[config.mk]
export PLATFORM = ihp-sg13g2
export DESIGN_NAME = shift_sequencer
export DESIGN_NICKNAME = d
export VERILOG_FILES = /design/src/rtl/shift_seq_pkg.sv /design/src/rtl/shifter.sv /design/src/rtl/shift_sequencer.sv
export SDC_FILE = /design/constraint.sdc
export NUM_CORES = 1
export LEC_CHECK = 0
export ABC_AREA = 1
export BUFFER_PORTS_ARGS = -buffer_cell sg13g2_buf_2
export CAP_MARGIN = 20
export CORE_MARGIN = 20
export CORE_UTILIZATION = 44
export CTS_BUF_LIST = sg13g2_buf_4
export DETAILED_ROUTE_END_ITERATION = 8
export MAX_ROUTING_LAYER = Metal4
export PLACE_DENSITY = 0.66
export SYNTH_ARGS = -nofsm -noshare
export SYNTH_HDL_FRONTEND = slang
export SYNTH_SLANG_ARGS = --single-unit
[constraint.sdc]
create_clock -name clk -period 2.16 [get_ports clk]
set_clock_uncertainty 0.2 [all_clocks]
set_input_delay 0.324 -clock clk [delete_from_list [all_inputs] [get_ports clk]]
set_output_delay 0.324 -clock clk [all_outputs]
set_load 0.005 [all_outputs]
[src/rtl/shift_seq_pkg.sv]
// Shared types and widths for the shift sequencer and its shifter.
package shift_seq_pkg;

    localparam int DATA_W   = 4;
    localparam int AMT_W    = 3;
    localparam int STEP_MAX = 3;

    typedef enum logic [1:0] {
        IDLE  = 2'd0,
        SHIFT = 2'd1,
        DONE  = 2'd2
    } state_e;

    // Largest pass the shifter can take from the remaining amount.
    function automatic logic [1:0] pass_step(input logic [AMT_W-1:0] rem);
        return (rem > AMT_W'(STEP_MAX)) ? 2'(STEP_MAX) : rem[1:0];
    endfunction

endpackage

[src/rtl/shifter.sv]
// Purpose: 4-bit logical shifter, one pass of 0..3 positions, left or right.
// Latency: combinational.
// Backpressure: none; shamt 0 passes data_in through unchanged.
module shifter
    import shift_seq_pkg::*;
(
    input  logic [DATA_W-1:0] data_in,
    input  logic              sr,
    input  logic [1:0]        shamt,
    output logic [DATA_W-1:0] data_out
);

    always_comb begin
        data_out = data_in;
        if (shamt != 2'd0) begin
            data_out = sr ? (data_in >> shamt) : (data_in << shamt);
        end
    end

endmodule

[src/rtl/shift_sequencer.sv]
// Purpose: shares one shifter between two requesters, splitting amounts 0..7 into passes of <=3.
// Latency: accept to resp_valid is ceil(amt/3)+1 cycles (1 cycle for amt 0).
// Backpressure: readies are low outside IDLE; the result holds in DONE until resp_ready.
module shift_sequencer
    import shift_seq_pkg::*;
(
    input  logic              clk,
    input  logic              rst,
    input  logic              req0_valid,
    output logic              req0_ready,
    input  logic [DATA_W-1:0] req0_data,
    input  logic              req0_sr,
    input  logic [AMT_W-1:0]  req0_amt,
    input  logic              req1_valid,
    output logic              req1_ready,
    input  logic [DATA_W-1:0] req1_data,
    input  logic              req1_sr,
    input  logic [AMT_W-1:0]  req1_amt,
    output logic              resp_valid,
    input  logic              resp_ready,
    output logic              resp_id,
    output logic [DATA_W-1:0] resp_data
);

    state_e              state_q, state_d;
    logic [DATA_W-1:0]   acc_q, acc_d;
    logic                sr_q, sr_d;
    logic [AMT_W-1:0]    rem_q, rem_d;
    logic                id_q, id_d;
    logic                last_grant_q, last_grant_d;

    logic                gnt_id;
    logic                idle_ok;
    logic [1:0]          step;
    logic [1:0]          shamt;
    logic [DATA_W-1:0]   sh_out;
    logic [AMT_W-1:0]    gnt_amt;

    shifter u_shifter (
        .data_in  (acc_q),
        .sr       (sr_q),
        .shamt    (shamt),
        .data_out (sh_out)
    );

    // Round-robin pointer: on a tie the requester not granted last wins.
    always_comb begin
        gnt_id     = (req0_valid && req1_valid) ? ~last_grant_q : ~req0_valid;
        idle_ok    = (state_q == IDLE) && !rst;
        req0_ready = idle_ok && req0_valid && !gnt_id;
        req1_ready = idle_ok && req1_valid && gnt_id;
        gnt_amt    = gnt_id ? req1_amt : req0_amt;
        step       = pass_step(rem_q);
        // The shifter never sees shamt 0; outside SHIFT its output is unused.
        shamt      = (state_q == SHIFT) ? step : 2'd1;
    end

    always_comb begin
        state_d      = state_q;
        acc_d        = acc_q;
        sr_d         = sr_q;
        rem_d        = rem_q;
        id_d         = id_q;
        last_grant_d = last_grant_q;
        case (state_q)
            IDLE: begin
                if (req0_ready || req1_ready) begin
                    acc_d        = gnt_id ? req1_data : req0_data;
                    sr_d         = gnt_id ? req1_sr : req0_sr;
                    rem_d        = gnt_amt;
                    id_d         = gnt_id;
                    last_grant_d = gnt_id;
                    state_d      = (gnt_amt == '0) ? DONE : SHIFT;
                end
            end
            SHIFT: begin
                acc_d = sh_out;
                rem_d = rem_q - {1'b0, step};
                if (rem_q <= AMT_W'(STEP_MAX)) begin
                    state_d = DONE;
                end
            end
            DONE: begin
                if (resp_ready) begin
                    state_d = IDLE;
                end
            end
            default: state_d = IDLE;
        endcase
    end

    always_ff @(posedge clk) begin
        if (rst) begin
            state_q      <= IDLE;
            acc_q        <= '0;
            sr_q         <= 1'b0;
            rem_q        <= '0;
            id_q         <= 1'b0;
            last_grant_q <= 1'b1;
        end else begin
            state_q      <= state_d;
            acc_q        <= acc_d;
            sr_q         <= sr_d;
            rem_q        <= rem_d;
            id_q         <= id_d;
            last_grant_q <= last_grant_d;
        end
    end

    assign resp_valid = (state_q == DONE);
    assign resp_data  = acc_q;
    assign resp_id    = id_q;

endmodule

[ihp-sg13g2_excerpts/config.mk]
# From ihp-sg13g2/config.mk (excerpt)
# A value set with ?= is a default, which the design's own settings replace.
export DONT_USE_CELLS += \
sg13g2_lgcp_1 \
sg13g2_sighold \
sg13g2_slgcp_1 \
sg13g2_dfrbp_2
export MIN_ROUTING_LAYER    ?= Metal2
export MAX_ROUTING_LAYER    ?= Metal5
[ihp-sg13g2_excerpts/tech.lef]
# From ihp-sg13g2/lef/sg13g2_tech.lef (excerpt)
LAYER Metal1
  TYPE ROUTING ;
  DIRECTION HORIZONTAL ;
  PITCH 0.42 ;
  WIDTH 0.16 ;
END Metal1
LAYER Metal2
  TYPE ROUTING ;
  DIRECTION VERTICAL ;
  PITCH 0.48 ;
  WIDTH 0.20 ;
END Metal2
LAYER Metal3
  TYPE ROUTING ;
  DIRECTION HORIZONTAL ;
  PITCH 0.42 ;
  WIDTH 0.20 ;
END Metal3
LAYER Metal4
  TYPE ROUTING ;
  DIRECTION VERTICAL ;
  PITCH 0.48 ;
  WIDTH 0.20 ;
END Metal4
LAYER Metal5
  TYPE ROUTING ;
  DIRECTION HORIZONTAL ;
  PITCH 0.42 ;
  WIDTH 0.20 ;
END Metal5
# From ihp-sg13g2/lef/sg13g2_stdcell.lef (excerpt)
SITE CoreSite
  CLASS CORE ;
  SIZE 0.48 BY 3.78 ;
END CoreSite
[ihp-sg13g2_excerpts/setRC.tcl]
# From ihp-sg13g2/setRC.tcl (excerpt)
# kohm/um and pF/um, for estimates until the routed wires are extracted.
set_layer_rc -layer Metal2 -resistance 2.53519E-03 -capacitance 1.69121E-04
set_layer_rc -layer Metal3 -resistance 1.54329E-03 -capacitance 1.82832E-04
set_layer_rc -layer Metal4 -resistance 6.31424E-04 -capacitance 1.66454E-04
set_layer_rc -layer Metal5 -resistance 6.84051E-04 -capacitance 8.57431E-05
set_wire_rc -signal -resistance 2.07259E-03 -capacitance 1.73072E-04
set_wire_rc -clock -resistance 2.48603E-03 -capacitance 1.44812E-04
[ihp-sg13g2_excerpts/cells.lib]
/* Excerpt of the cell library that the flow read, with its values unchanged. Cells: for some kinds
   of gate, the type with the most total area after synthesis of the first run. Some cells of the
   worst setup path after layout of the first run are included. Some of that path's arcs have their
   delay table, with only the index points near the path's slews and loads. Other cells, attributes
   and tables are omitted. */
/* ihp-sg13g2/lib/sg13g2_stdcell_typ_1p20V_25C.lib */
library (sg13g2_stdcell_typ_1p20V_25C) {
  delay_model : table_lookup;
  capacitive_load_unit (1,pf);
  leakage_power_unit : "1pW";
  time_unit : "1ns";
  voltage_unit : "1V";
  nom_temperature : 25;
  nom_voltage : 1.2;
  operating_conditions (sg13g2_stdcell_typ_1p20V_25C) {
    process : 1;
    temperature : 25;
    voltage : 1.2;
  }
  lu_table_template (TIMING_DELAY_7x7ds1) {
    variable_1 : input_net_transition;
    variable_2 : total_output_net_capacitance;
  }
  cell (sg13g2_a21oi_1) {
    area : 9.072;
    cell_leakage_power : 114.477;
    pin (Y) {
      direction : "output";
      function : "!((A1*A2)+B1)";
      max_capacitance : 0.3;
    }
    pin (A1) {
      direction : "input";
      capacitance : 0.00301392;
      rise_capacitance : 0.00298592;
      fall_capacitance : 0.00304192;
    }
    pin (A2) {
      direction : "input";
      capacitance : 0.00304949;
      rise_capacitance : 0.00309582;
      fall_capacitance : 0.00300316;
    }
    pin (B1) {
      direction : "input";
      capacitance : 0.00287829;
      rise_capacitance : 0.0029488;
      fall_capacitance : 0.00280779;
    }
  }
  cell (sg13g2_buf_1) {
    area : 7.2576;
    pin (X) {
      direction : "output";
      function : "A";
      max_capacitance : 0.3;
      timing () {
        related_pin : "A";
        timing_sense : positive_unate;
        timing_type : combinational;
        cell_rise (TIMING_DELAY_7x7ds1) {
          index_1 ("0.0186, 0.0966, 0.174, 0.3294");
          index_2 ("0.0234, 0.039, 0.0648");
          values ( \
            "0.115315, 0.158891, 0.230819", \
            "0.149228, 0.192875, 0.26469", \
            "0.170779, 0.214343, 0.286279", \
            "0.202704, 0.246186, 0.317797" \
          );
        }
      }
    }
    pin (A) {
      direction : "input";
      capacitance : 0.00226339;
      rise_capacitance : 0.00229273;
      fall_capacitance : 0.00223405;
    }
  }
  cell (sg13g2_dfrbpq_1) {
    area : 48.9888;
    cell_leakage_power : 510.516;
    pin (Q) {
      direction : "output";
      function : "IQ";
      max_capacitance : 0.3;
      timing () {
        related_pin : "CLK";
        timing_sense : non_unate;
        timing_type : rising_edge;
        cell_rise (TIMING_DELAY_7x7ds1) {
          index_1 ("0.0186, 0.0966");
          index_2 ("0.001, 0.0234, 0.039, 0.0648");
          values ( \
            "0.156312, 0.221556, 0.264872, 0.336742", \
            "0.193883, 0.259702, 0.303134, 0.374646" \
          );
        }
      }
    }
    pin (CLK) {
      direction : "input";
      capacitance : 0.00276968;
      rise_capacitance : 0.00296935;
      fall_capacitance : 0.00253673;
    }
    pin (D) {
      direction : "input";
      capacitance : 0.00141962;
      rise_capacitance : 0.00140953;
      fall_capacitance : 0.00142972;
    }
    pin (RESET_B) {
      direction : "input";
      capacitance : 0.00508666;
      rise_capacitance : 0.00509659;
      fall_capacitance : 0.00507838;
    }
    ff (IQ,IQN) {
      clear : "RESET_B'";
      clocked_on : "CLK";
      next_state : "D";
    }
  }
  cell (sg13g2_inv_2) {
    area : 7.2576;
    pin (Y) {
      direction : "output";
      function : "!(A)";
      max_capacitance : 0.6;
      timing () {
        related_pin : "A";
        timing_sense : negative_unate;
        timing_type : combinational;
        cell_fall (TIMING_DELAY_7x7ds1) {
          index_1 ("0.0966, 0.174, 0.3294");
          index_2 ("0.001, 0.0468, 0.078");
          values ( \
            "0.0342181, 0.117249, 0.15504", \
            "0.0429622, 0.15119, 0.195612", \
            "0.0539328, 0.201876, 0.259013" \
          );
        }
      }
    }
    pin (A) {
      direction : "input";
      capacitance : 0.00567488;
      rise_capacitance : 0.0057764;
      fall_capacitance : 0.00557335;
    }
  }
  cell (sg13g2_nand2_1) {
    area : 7.2576;
    cell_leakage_power : 81.2456;
    pin (Y) {
      direction : "output";
      function : "!(A*B)";
      max_capacitance : 0.3;
      timing () {
        related_pin : "B";
        timing_sense : negative_unate;
        timing_type : combinational;
        cell_fall (TIMING_DELAY_7x7ds1) {
          index_1 ("0.0186, 0.0966");
          index_2 ("0.001, 0.0234");
          values ( \
            "0.0350609, 0.128175", \
            "0.0596944, 0.16506" \
          );
        }
      }
    }
    pin (A) {
      direction : "input";
      capacitance : 0.00288593;
      rise_capacitance : 0.00292764;
      fall_capacitance : 0.00284422;
    }
    pin (B) {
      direction : "input";
      capacitance : 0.00297812;
      rise_capacitance : 0.00309603;
      fall_capacitance : 0.0028602;
    }
  }
  cell (sg13g2_nor2_1) {
    area : 7.2576;
    cell_leakage_power : 82.9235;
    pin (Y) {
      direction : "output";
      function : "!(A+B)";
      max_capacitance : 0.3;
    }
    pin (A) {
      direction : "input";
      capacitance : 0.00304068;
      rise_capacitance : 0.00301218;
      fall_capacitance : 0.00306918;
    }
    pin (B) {
      direction : "input";
      capacitance : 0.00291906;
      rise_capacitance : 0.00299277;
      fall_capacitance : 0.00284534;
    }
  }
  cell (sg13g2_o21ai_1) {
    area : 9.072;
    cell_leakage_power : 126.64;
    pin (Y) {
      direction : "output";
      function : "!((A1+A2)*B1)";
      max_capacitance : 0.3;
    }
    pin (A1) {
      direction : "input";
      capacitance : 0.00337155;
      rise_capacitance : 0.00346418;
      fall_capacitance : 0.00327892;
    }
    pin (A2) {
      direction : "input";
      capacitance : 0.0033406;
      rise_capacitance : 0.00352754;
      fall_capacitance : 0.00315366;
    }
    pin (B1) {
      direction : "input";
      capacitance : 0.00320963;
      rise_capacitance : 0.00329962;
      fall_capacitance : 0.00311964;
    }
  }
}
* After elaboration in Yosys (flattened, before gate mapping) *
Index checks and enable logic that the tools add are counted.

cells by class
  $add $sub $neg = 1
  order comparisons = 2
  eq/ne operators = 6
  shift-type cells = 2
  muxes and demuxes = 17
  bitwise logic cells = 2
  reduce and logical (&&, ||, !) cells = 17

operators by type and width
  operator                                                                         number
  4-bit two-way mux                                                                4
  2-bit two-way mux                                                                6
  2-bit by 1-bit != test with 1-bit output, second input constant                  4
  4-bit case mux with 2 select lines                                               1
  1-bit logical AND                                                                6
  3-bit two-way mux                                                                2
  2-bit case mux with 3 select lines                                               1
  3-bit case mux with 2 select lines                                               1
  3-bit AND reduction                                                              2
  2-bit AND reduction                                                              2
  2-bit nonzero test                                                               2
  4-bit by 2-bit left shift with 4-bit output                                      1
  4-bit by 2-bit >> shifter with 4-bit output                                      1
  3-bit by 2-bit greater-than comparator with 1-bit output, second input constant  1
  3-bit by 2-bit <= comparator with 1-bit output, second input constant            1
  3-bit zero test                                                                  1
  3-bit by 2-bit subtractor with 3-bit output                                      1
  2-bit by 1-bit equality test with 1-bit output, second input constant            1
  2-bit equality test, second input constant                                       1
  1-bit zero test                                                                  2
  2-bit zero test                                                                  1
  1-bit two-way mux                                                                2
  1-bit inverter                                                                   2
  1-bit logical OR                                                                 1

storage, ports and cells
  register bits after elaboration = 12
  input port bits = 21
  output and inout port bits = 8
  logic and storage cells = 53

* Logic depth before layout (Yosys ltp) *
Gate-level depths: netlist of the first run.

  depth after elaboration = 7
  gate-level depth with buffers = 10
  depth with buffers taken out = 10

* By module *
Synthesis of the first run repeated with hierarchy kept, for this count alone.

second synthesis, totals
  cell total of the unflattened synthesis = 160
  area, all modules = 1821.7 um^2

by module, submodules not included
  module           times used  cells each  area each (um^2)  seq. area each (um^2)
  shift_sequencer  1           124         1525.9            587.9
  shifter          1           36          295.7             0.0

* Least setup slack after synthesis of the first run *
No wires, ideal clock.

  path type = input port to flip-flop
  start point = input port rst
  end point = register acc_q[0], in the netlist resp_data[0]
  library setup time = 122 ps
  data arrival time = 943 ps
  required time = 1838 ps
  path slack = 895 ps
  cell stages on the path = 9
  path buffers = 2
  cell sequence = buf_8 -> nor3_2 -> nand2_1 -> nand3_1 -> nand3_1 -> buf_4 -> nor2b_2 -> nand2_1 -> a21oi_1

between the ends
  word-level cells in the longest chain between the ends = 7
  elaborated cells between the ends (all ways) = 9
  those cells by class = eq/ne (1); reduce/logical (8)

ends and longest elaborated chain
  element                                                    RTL line                                      text
  start: declaration                                         shift_sequencer.sv:8                          input logic rst,
  1-bit zero test                                            shift_sequencer.sv:49                         idle_ok = (state_q == IDLE) && !rst;
  1-bit logical AND                                          shift_sequencer.sv:49
  1-bit logical AND (on tied branches) (2 in a row)          shift_sequencer.sv:50, shift_sequencer.sv:51
  1-bit logical OR                                           shift_sequencer.sv:67                         if (req0_ready || req1_ready) begin
  2-bit by 1-bit != test with 1-bit output (no source line)  --
  3-bit AND reduction (no source line)                       --
  end signal: assignment                                     shift_sequencer.sv:95                         acc_q <= '0;
  end signal: assignment                                     shift_sequencer.sv:102                        acc_q <= acc_d;
  end: declaration                                           shift_sequencer.sv:26                         logic [DATA_W-1:0] acc_q, acc_d;

Parallel ways exist; a longest one is shown, timed or not.
A chain may end at the register's enable or synchronous reset.

* Worst setup path after layout of the first run *
  start point = register state_q[0]
  end point = register acc_q[1], in the netlist resp_data[1]

between the ends
  word-level cells in the longest chain between the ends = 7
  elaborated cells between the ends (all ways) = 19
  those cells by class = eq/ne (3); shift (2); mux (4); reduce/logical (10)

ends and longest elaborated chain
  element                                                                              RTL line                text
  start: declaration                                                                   shift_sequencer.sv:25   state_e state_q, state_d;
  start signal: assignment                                                             shift_sequencer.sv:101  state_q <= state_d;
  branches (longest 7 deep; another with 4-bit by 2-bit left shift with 4-bit output)  --

Several ways; the timed one is not identified. The select of a mux whose other input is x is not followed.

* Use of the excerpt's cells after synthesis of the first run *
instances and area
  cell              number  area of all instances (um^2)
  dfrbpq_1          12      587.9
  nand2_1           37      268.5
  a21oi_1           19      172.4
  o21ai_1           13      117.9
  nor2_1            16      116.1
  inv_2             2       14.5
  other types (15)  59      529.8
  total             158     1807.1

* Slew, load and delay along the final worst setup path of the first run *
Loads are pin plus wire capacitance. Wire resistance can move a delay away from a plain table lookup.

launch
  path type = flip-flop to flip-flop
  launch clock arrival = 0.1750 ns

arcs
  cell      arc     edges       input wire delay (ns)  input slew (ns)  load (pF)  cell delay (ns)
  dfrbpq_1  CLK->Q  rise->rise  0.0000                 0.0501           0.0309     0.2576
  inv_2     A->Y    rise->fall  0.0005                 0.1310           0.0137     0.0642
  nor2_2    B->Y    fall->rise  0.0001                 0.0446           0.0303     0.1307
  buf_1     A->X    rise->rise  0.0003                 0.1398           0.0306     0.1811
  nand2_2   A->Y    rise->fall  0.0005                 0.1309           0.0354     0.1526
  nor2_2    B->Y    fall->rise  0.0003                 0.1328           0.0094     0.0902
  nand2_1   A->Y    rise->fall  0.0000                 0.0726           0.0048     0.0639
  nand2_1   A->Y    fall->rise  0.0000                 0.0473           0.0043     0.0410
  nand2_1   A->Y    rise->fall  0.0000                 0.0444           0.0044     0.0527
  nand2_1   A->Y    fall->rise  0.0000                 0.0460           0.0051     0.0432
  nand2_1   B->Y    rise->fall  0.0000                 0.0387           0.0044     0.0560
  a21oi_1   A1->Y   fall->rise  0.0000                 0.0470           0.0032     0.0695

end of the path
  data arrival time = 1.3797 ns
  required time = 2.0041 ns
  path slack = 0.6244 ns

==> metrics, run 1 <==
Die Y 104 um; Rows 16; I/O pin total 29; Hold Crit Start rst; Final Cycle Share a little under three quarters; outcome complete, no violations; Die Wd 104 um; ANT nets after route 0; max_slew headroom 85.7%; crit start category flop; top cell type's share of synthesized area 32.5%; pin count of the biggest net entering global routing 9; PD cells 489 nW/um^2; Cells after Synth 158; Setup Buffers After CTS 0; reg2reg start state_q[0]$_SDFFE_PP0P_; post-synth cell types 21; drt pass-1 iters 4; CP Capture Point resp_data[1]$_SDFFE_PP0P_; GR Overflow Total 0; final setup fails 0; Cell Area, Synth 1810 um^2; initial antenna violation count 0; Clock Pin Slew Worst Setup and Hold Paths ~0.050 ns; number of buffers created by CTS 3; Synth area leader dfrbpq_1; final hold vios 0; Placed Area approximately 2100 um^2; vias in the first global route 1,109; H-tree depth 1; Arr. time, crit path 1.38 ns; RSZ-0062 raised after global routing no; synth warn 1; most common cell after layout, fill and taps aside nand2_1; max cap viols 0; Multi-input gate area 1040 um^2; Synth Area per Inst 11.4 um^2; Crit. End Element flop; die area 10,800 um^2; Syn-to-layout area delta 19.4%; initial DRC count 73; Worst-Skew Late Latency 0.18 ns; fmax 651 MHz; share of cells above drive strength 1 around 23%; num tapcells 0; Slew Limit Fails 0; max-fanout violation count 0; Antenna Cells 0; #FFs+latches synth 12; HP Class input port to flop; R2R Path End resp_data[1]$_SDFFE_PP0P_; CTS Buffer Depth 2; Pleak 111 nW; Final min period 1.54 ns; most frequent cells in the layout 37 x nand2_1, 28 x buf_2, 19 x a21oi_1, 18 x inv_1; final net count 223; Placer Congestion 0.713; Worst Path Required 2.00 ns; fillers 254; register area share after synthesis 32.5%; clock root buffer buf_4; I/O Buffers 28; via/cell ratio approximately 5.5; CP Max Fanout 8; Initial Util 46.8%; total negative slack 0 ns; global-route usage over all layers 7.52%; CTS tree built; total number of vias 1,096; drc violations 0; peak supply drop 3330 uV; Finished Cell Area 2160 um^2; Total Wirelength 3970 um; Final Core Density 55.9%; actual transition at the worst max-transition pin around 0.36 ns; CP Launch Point state_q[0]$_SDFFE_PP0P_; DR WL/cell 19.8 um; first-pass GRT wire length 6440 um; R2R depth 11; register area 588 um^2; core area 3860 um^2; Setup CP Type flop to flop; post-CTS sizing 0; TritonCTS sink count 12; cts hold-fix bufs 0; synth top area cells dfrbpq_1 33%, nand2_1 15%, a21oi_1 9.5%; Detailed Place HPWL 3330 um; flop2flop setup slack 0.62 ns
## how the worst min path moves through the flow
stage,endpoint,slack (ns),depth (start not counted)
finish,state_q[1]$_SDFFE_PP0P_,0.09,2
global route,state_q[1]$_SDFFE_PP0P_,0.1,2
CTS,state_q[1]$_SDFFE_PP0P_,0.09,2
detailed placement,resp_id$_SDFFE_PP0P_,0.10,2
global placement,resp_id$_SDFFE_PP0P_,0.11,2
floorplan,resp_id$_SDFFE_PP0P_,0.10,2
## critical path, stage by stage (launching register included)
cell,delay [ns]
dfrbpq_1,0.26
inv_2,0.06
nor2_2,0.13
buf_1,0.18
nand2_2,0.15
nor2_2,0.09
nand2_1,0.06
nand2_1,0.04
nand2_1,0.05
nand2_1,0.04
nand2_1,0.06
a21oi_1,0.07
## stage by stage
stage / total power, W / hold WS (ns) / setup WS, ns / instances
after floorplan: 0.000829 / 0.100 / 0.895 / 169
after global placement: 0.000942 / 0.106 / 0.535 / 197
after detailed placement: 0.000952 / 0.104 / 0.510 / 197
after CTS: 0.00106 / 0.0870 / 0.646 / 200
after global routing: 0.00114 / 0.0955 / 0.469 / 200
final: 0.00106 / 0.0903 / 0.624 / 200
## cells by family (layout without fill, tap and decap cells)
kind of cell / Yosys count / count (layout) / share of synthesized area [%]
AO/OA/AOI/OAI: 33 / 33 / 16.9
buffers and inverters: 24 / 55 / 9.34
flip-flops: 12 / 12 / 32.5
other: 1 / 12 / 0.402
AND/OR/NAND/NOR: 88 / 88 / 40.9
## metal layers
metal	share of wire (%)	wire length, um	global-route usage (%)
Metal4	1.2	46	0
Metal3	43	1700	7.84
Metal5	0	0	-
Metal2	56	2230	14.6
## state kept, by name (all words and copies together) (netlist names)
| register | cells |
|---|---|
| resp_id | 1 |
| rem_q | 3 |
| state_q | 2 |
| sr_q | 1 |
| last_grant_q | 1 |
| resp_data | 4 |
## synth_stat cells (all sizes together)
library cell	count
nand2	39
a21oi	20
inv	20
nor2	20
nand3	16
o21ai	13
dfrbpq	12
nor2b	5
buf	4
nand2b	4
nor3	3
nand3b	1
tiehi	1
## layout make-up
class,instances,share of cell area (%)
multi-input cells,121,48.4
inverters,20,5.21
flip-flops and latches,12,27.2
repair buffers,32,13.1
clock buffers,3,2.02
tie cells,12,4.04
## report_power, final
part / switching (W) / total [W] / internal, W
clock network: 0.0000507 / 0.000102 / 0.0000512
logic: 0.000293 / 0.000483 / 0.000190
registers: 0.0000622 / 0.000470 / 0.000408
total: 0.000406 / 0.00106 / 0.000649
(Power assumes the default switching activity.)
==> inputs of run 2 (changes only) <==
Settings changed: PLACE_DENSITY 0.66 to 0.68.
Clock period 2.16 ns to 1.3 ns, I/O delays scaled along.
==> run 2 against run 1 <==
The flow now finishes with violations (negative setup slack). Critical path depth down 5. Clock power up 58%. Sequential share of layout area down 2.2 points. Clock-buffer cell count unchanged. Non-clock buffer count up 18. Via count up 6.2%. Wire length up 8.2%. Critical path type is now flop to primary output. Largest cell class unchanged. Largest power group unchanged.
==> metrics, run 2 (synthesis results as in run 1) <==
outcome finished with violations (was complete, no violations); failing checks negative setup slack; Worst Path Required 0.90 ns (was 2.00 ns); CP Capture Point req1_ready (was resp_data[1]$_SDFFE_PP0P_); max-fanout violation count 0 (unchanged); I/O Buffers 28 (unchanged); drc violations 0 (unchanged); final hold vios 0 (unchanged); actual transition at the worst max-transition pin 0.193 ns (was 0.357 ns); Power Internal 0.00122 W (was 0.000649 W); pin count of the biggest net entering global routing 9 (unchanged); Slew Limit Fails 0 (unchanged); Antenna Cells 0 (unchanged); Syn-to-layout area delta 31.2% (was 19.4%); clock root buffer buf_4 (unchanged); fillers 232 (was 254); Die Wd 104 um (unchanged); die area 10,800 um^2 (unchanged); DR WL/cell 19.7 um (was 19.8 um); Clock Pin Slew Worst Setup and Hold Paths 0.05 ns (about the same); Worst-Skew Late Latency 0.17 ns (was 0.18 ns); cts hold-fix bufs 0 (unchanged); Placed Area 2200 um^2 (was 2110 um^2); Reg power frac 39.8% (was 44.5%); Final Cycle Share 101%; Detailed Place HPWL 3390 um (was 3330 um); RSZ-0062 raised after global routing yes (was no); HP Class input port to flop (unchanged); CTS tree built (unchanged); CP Max Fanout 5 (was 8); Multi-input gate area 1080 um^2 (was 1040 um^2); Arr. time, crit path 0.92 ns (was 1.38 ns); first-pass GRT wire length 6520 um (was 6440 um); TritonCTS sink count 12 (unchanged); global-route usage over all layers 7.51% (was 7.52%); total number of vias 1,164 (was 1,096); Pleak 102 nW (was 111 nW); WHS Path Cells 3 (was 2); H-tree depth 1 (unchanged); share of cells above drive strength 1 28.0% (was 22.5%); flop2flop setup slack -0.01 ns (was 0.62 ns); max cap viols 0 (unchanged); total power draw 0.00197 W (was 0.00106 W); most common cell after layout, fill and taps aside nand2_1 (unchanged); register area 593 um^2 (was 588 um^2); drt pass-1 iters 4 (unchanged); GR Overflow Total 0 (unchanged); Final min period 1.32 ns; switch share 37.9% (was 38.4%); logic gate share of total power 52.0% (was 45.8%); max reg flops 4 (unchanged); Rows 16 (unchanged); Setup CP Type flop to primary output (was flop to flop); final setup fails 3 (was 0); PD cells 829 nW/um^2 (was 489 nW/um^2); number of buffers created by CTS 3 (unchanged); peak supply drop 12,100 uV (was 3330 uV); I/O pin total 29 (unchanged); vias in the first global route 1,111 (was 1,109); clock network power share 8.2% (was 9.7%); max_slew headroom 92.3% (was 85.7%); R2R depth 9 (was 11); Placer Congestion 0.621 (was 0.713); Initial Util 46.8% (unchanged); CTS Buffer Depth 2 (unchanged); most frequent cells in the layout 35 x nand2_1, 31 x buf_2, 18 x a21oi_1, 17 x inv_1, 17 x buf_1 (was 37 x nand2_1, 28 x buf_2, 19 x a21oi_1, 18 x inv_1); num tapcells 0 (unchanged); via/cell ratio 5.34 (was 5.48); P_sw 0.000746 W (was 0.000406 W); Total Wirelength 4290 um (was 3970 um); reg2reg start state_q[0]$_SDFFE_PP0P_ (unchanged); ANT nets after route 0 (unchanged); initial antenna violation count 0 (unchanged); R2R Path End resp_data[0]$_SDFFE_PP0P_ (was resp_data[1]$_SDFFE_PP0P_); Finished Cell Area 2370 um^2 (was 2160 um^2); crit start category flop (unchanged); Die Y 104 um (unchanged); CP Launch Point state_q[0]$_SDFFE_PP0P_ (unchanged); final net count 241 (was 223); Crit. End Element primary output (was flop); core area 3860 um^2 (unchanged); fmax 759 MHz; initial DRC count 62 (was 73); Hold Crit Start resp_ready (was rst); fin worst setup slack -0.0184 ns (was 0.624 ns)
-- run 2: changes by cell type in the layout (fill, tap and decap cells not counted), moves of 2 or more --
cell and delta:
buf_1 +13, buf_2 +3, dfrbpq_1 -3, dfrbpq_2 +3, buf_8 +2, nand2_1 -2
nand2_2 +2, nor2_1 -2, nor2_2 +2, nor3_1 -2, nor3_2 +2
-- run 2: per-stage QoR --
stage	hold slack [ns]	worst slack (ns)	instances	setup TNS, ns	utilization [%]
floorplan	0.100	0.155	169	0	-
global placement	0.106	-0.0106	206	-0.0106	56.9
detailed placement	0.103	-0.0404	206	-0.0404	56.9
CTS	0.0475	0.00108	209	0	58.0
global route	0.0674	-0.0895	218	-0.657	61.4
finish	0.0536	-0.0184	218	-0.0260	61.4
-- run 2: area by class of cell --
type,count,area share [%]
multi-input combinational,121,45.4
timing repair buffer,50,19.1
clock buffer,3,1.84
tie,12,3.67
sequential,12,25.0
inverter,20,4.97
-- run 2: metal layers --
metal | vias up | wire length [um] | track usage (%) | share of wire (%)
Metal1 | 628 | - | - | -
Metal2 | 504 | 2540 | 15.2 | 59
Metal3 | 32 | 1640 | 7.40 | 38
Metal4 | 0 | 116 | 0 | 2.7
Metal5 | - | 0 | - | 0
-- run 2: repair_timing --
action,4_1_cts,5_1_grt
endpoints found under the setup margin,0,10
resized for setup,0,18
setup buffers,0,9
-- run 2: worst max-delay path: stages (launching register included) --
cell	delay (ns)
dfrbpq_2	0.22
buf_1	0.08
nor2_2	0.07
nand3_1	0.12
buf_1	0.11
nor2_2	0.07
buf_2	0.09
-- run 2: power groups by stage --
stage | Sequential [W] | Clock, W | Combinational (W)
floorplan | 0.000755 | 0 | 0.000622
CTS | 0.000772 | 0.000173 | 0.000887
global route | 0.000797 | 0.000186 | 0.00113
detailed placement | 0.000779 | 0 | 0.000884
finish | 0.000783 | 0.000161 | 0.00102
global placement | 0.000773 | 0 | 0.000862
-- run 2: worst min path at each step --
stage	end	slack, ns
final	state_q[1]$_SDFFE_PP0P_	0.05
after global routing	state_q[1]$_SDFFE_PP0P_	0.07
after global placement	resp_id$_SDFFE_PP0P_	0.11
after floorplan	resp_id$_SDFFE_PP0P_	0.10
after detailed placement	resp_id$_SDFFE_PP0P_	0.10
after CTS	state_q[1]$_SDFFE_PP0P_	0.05
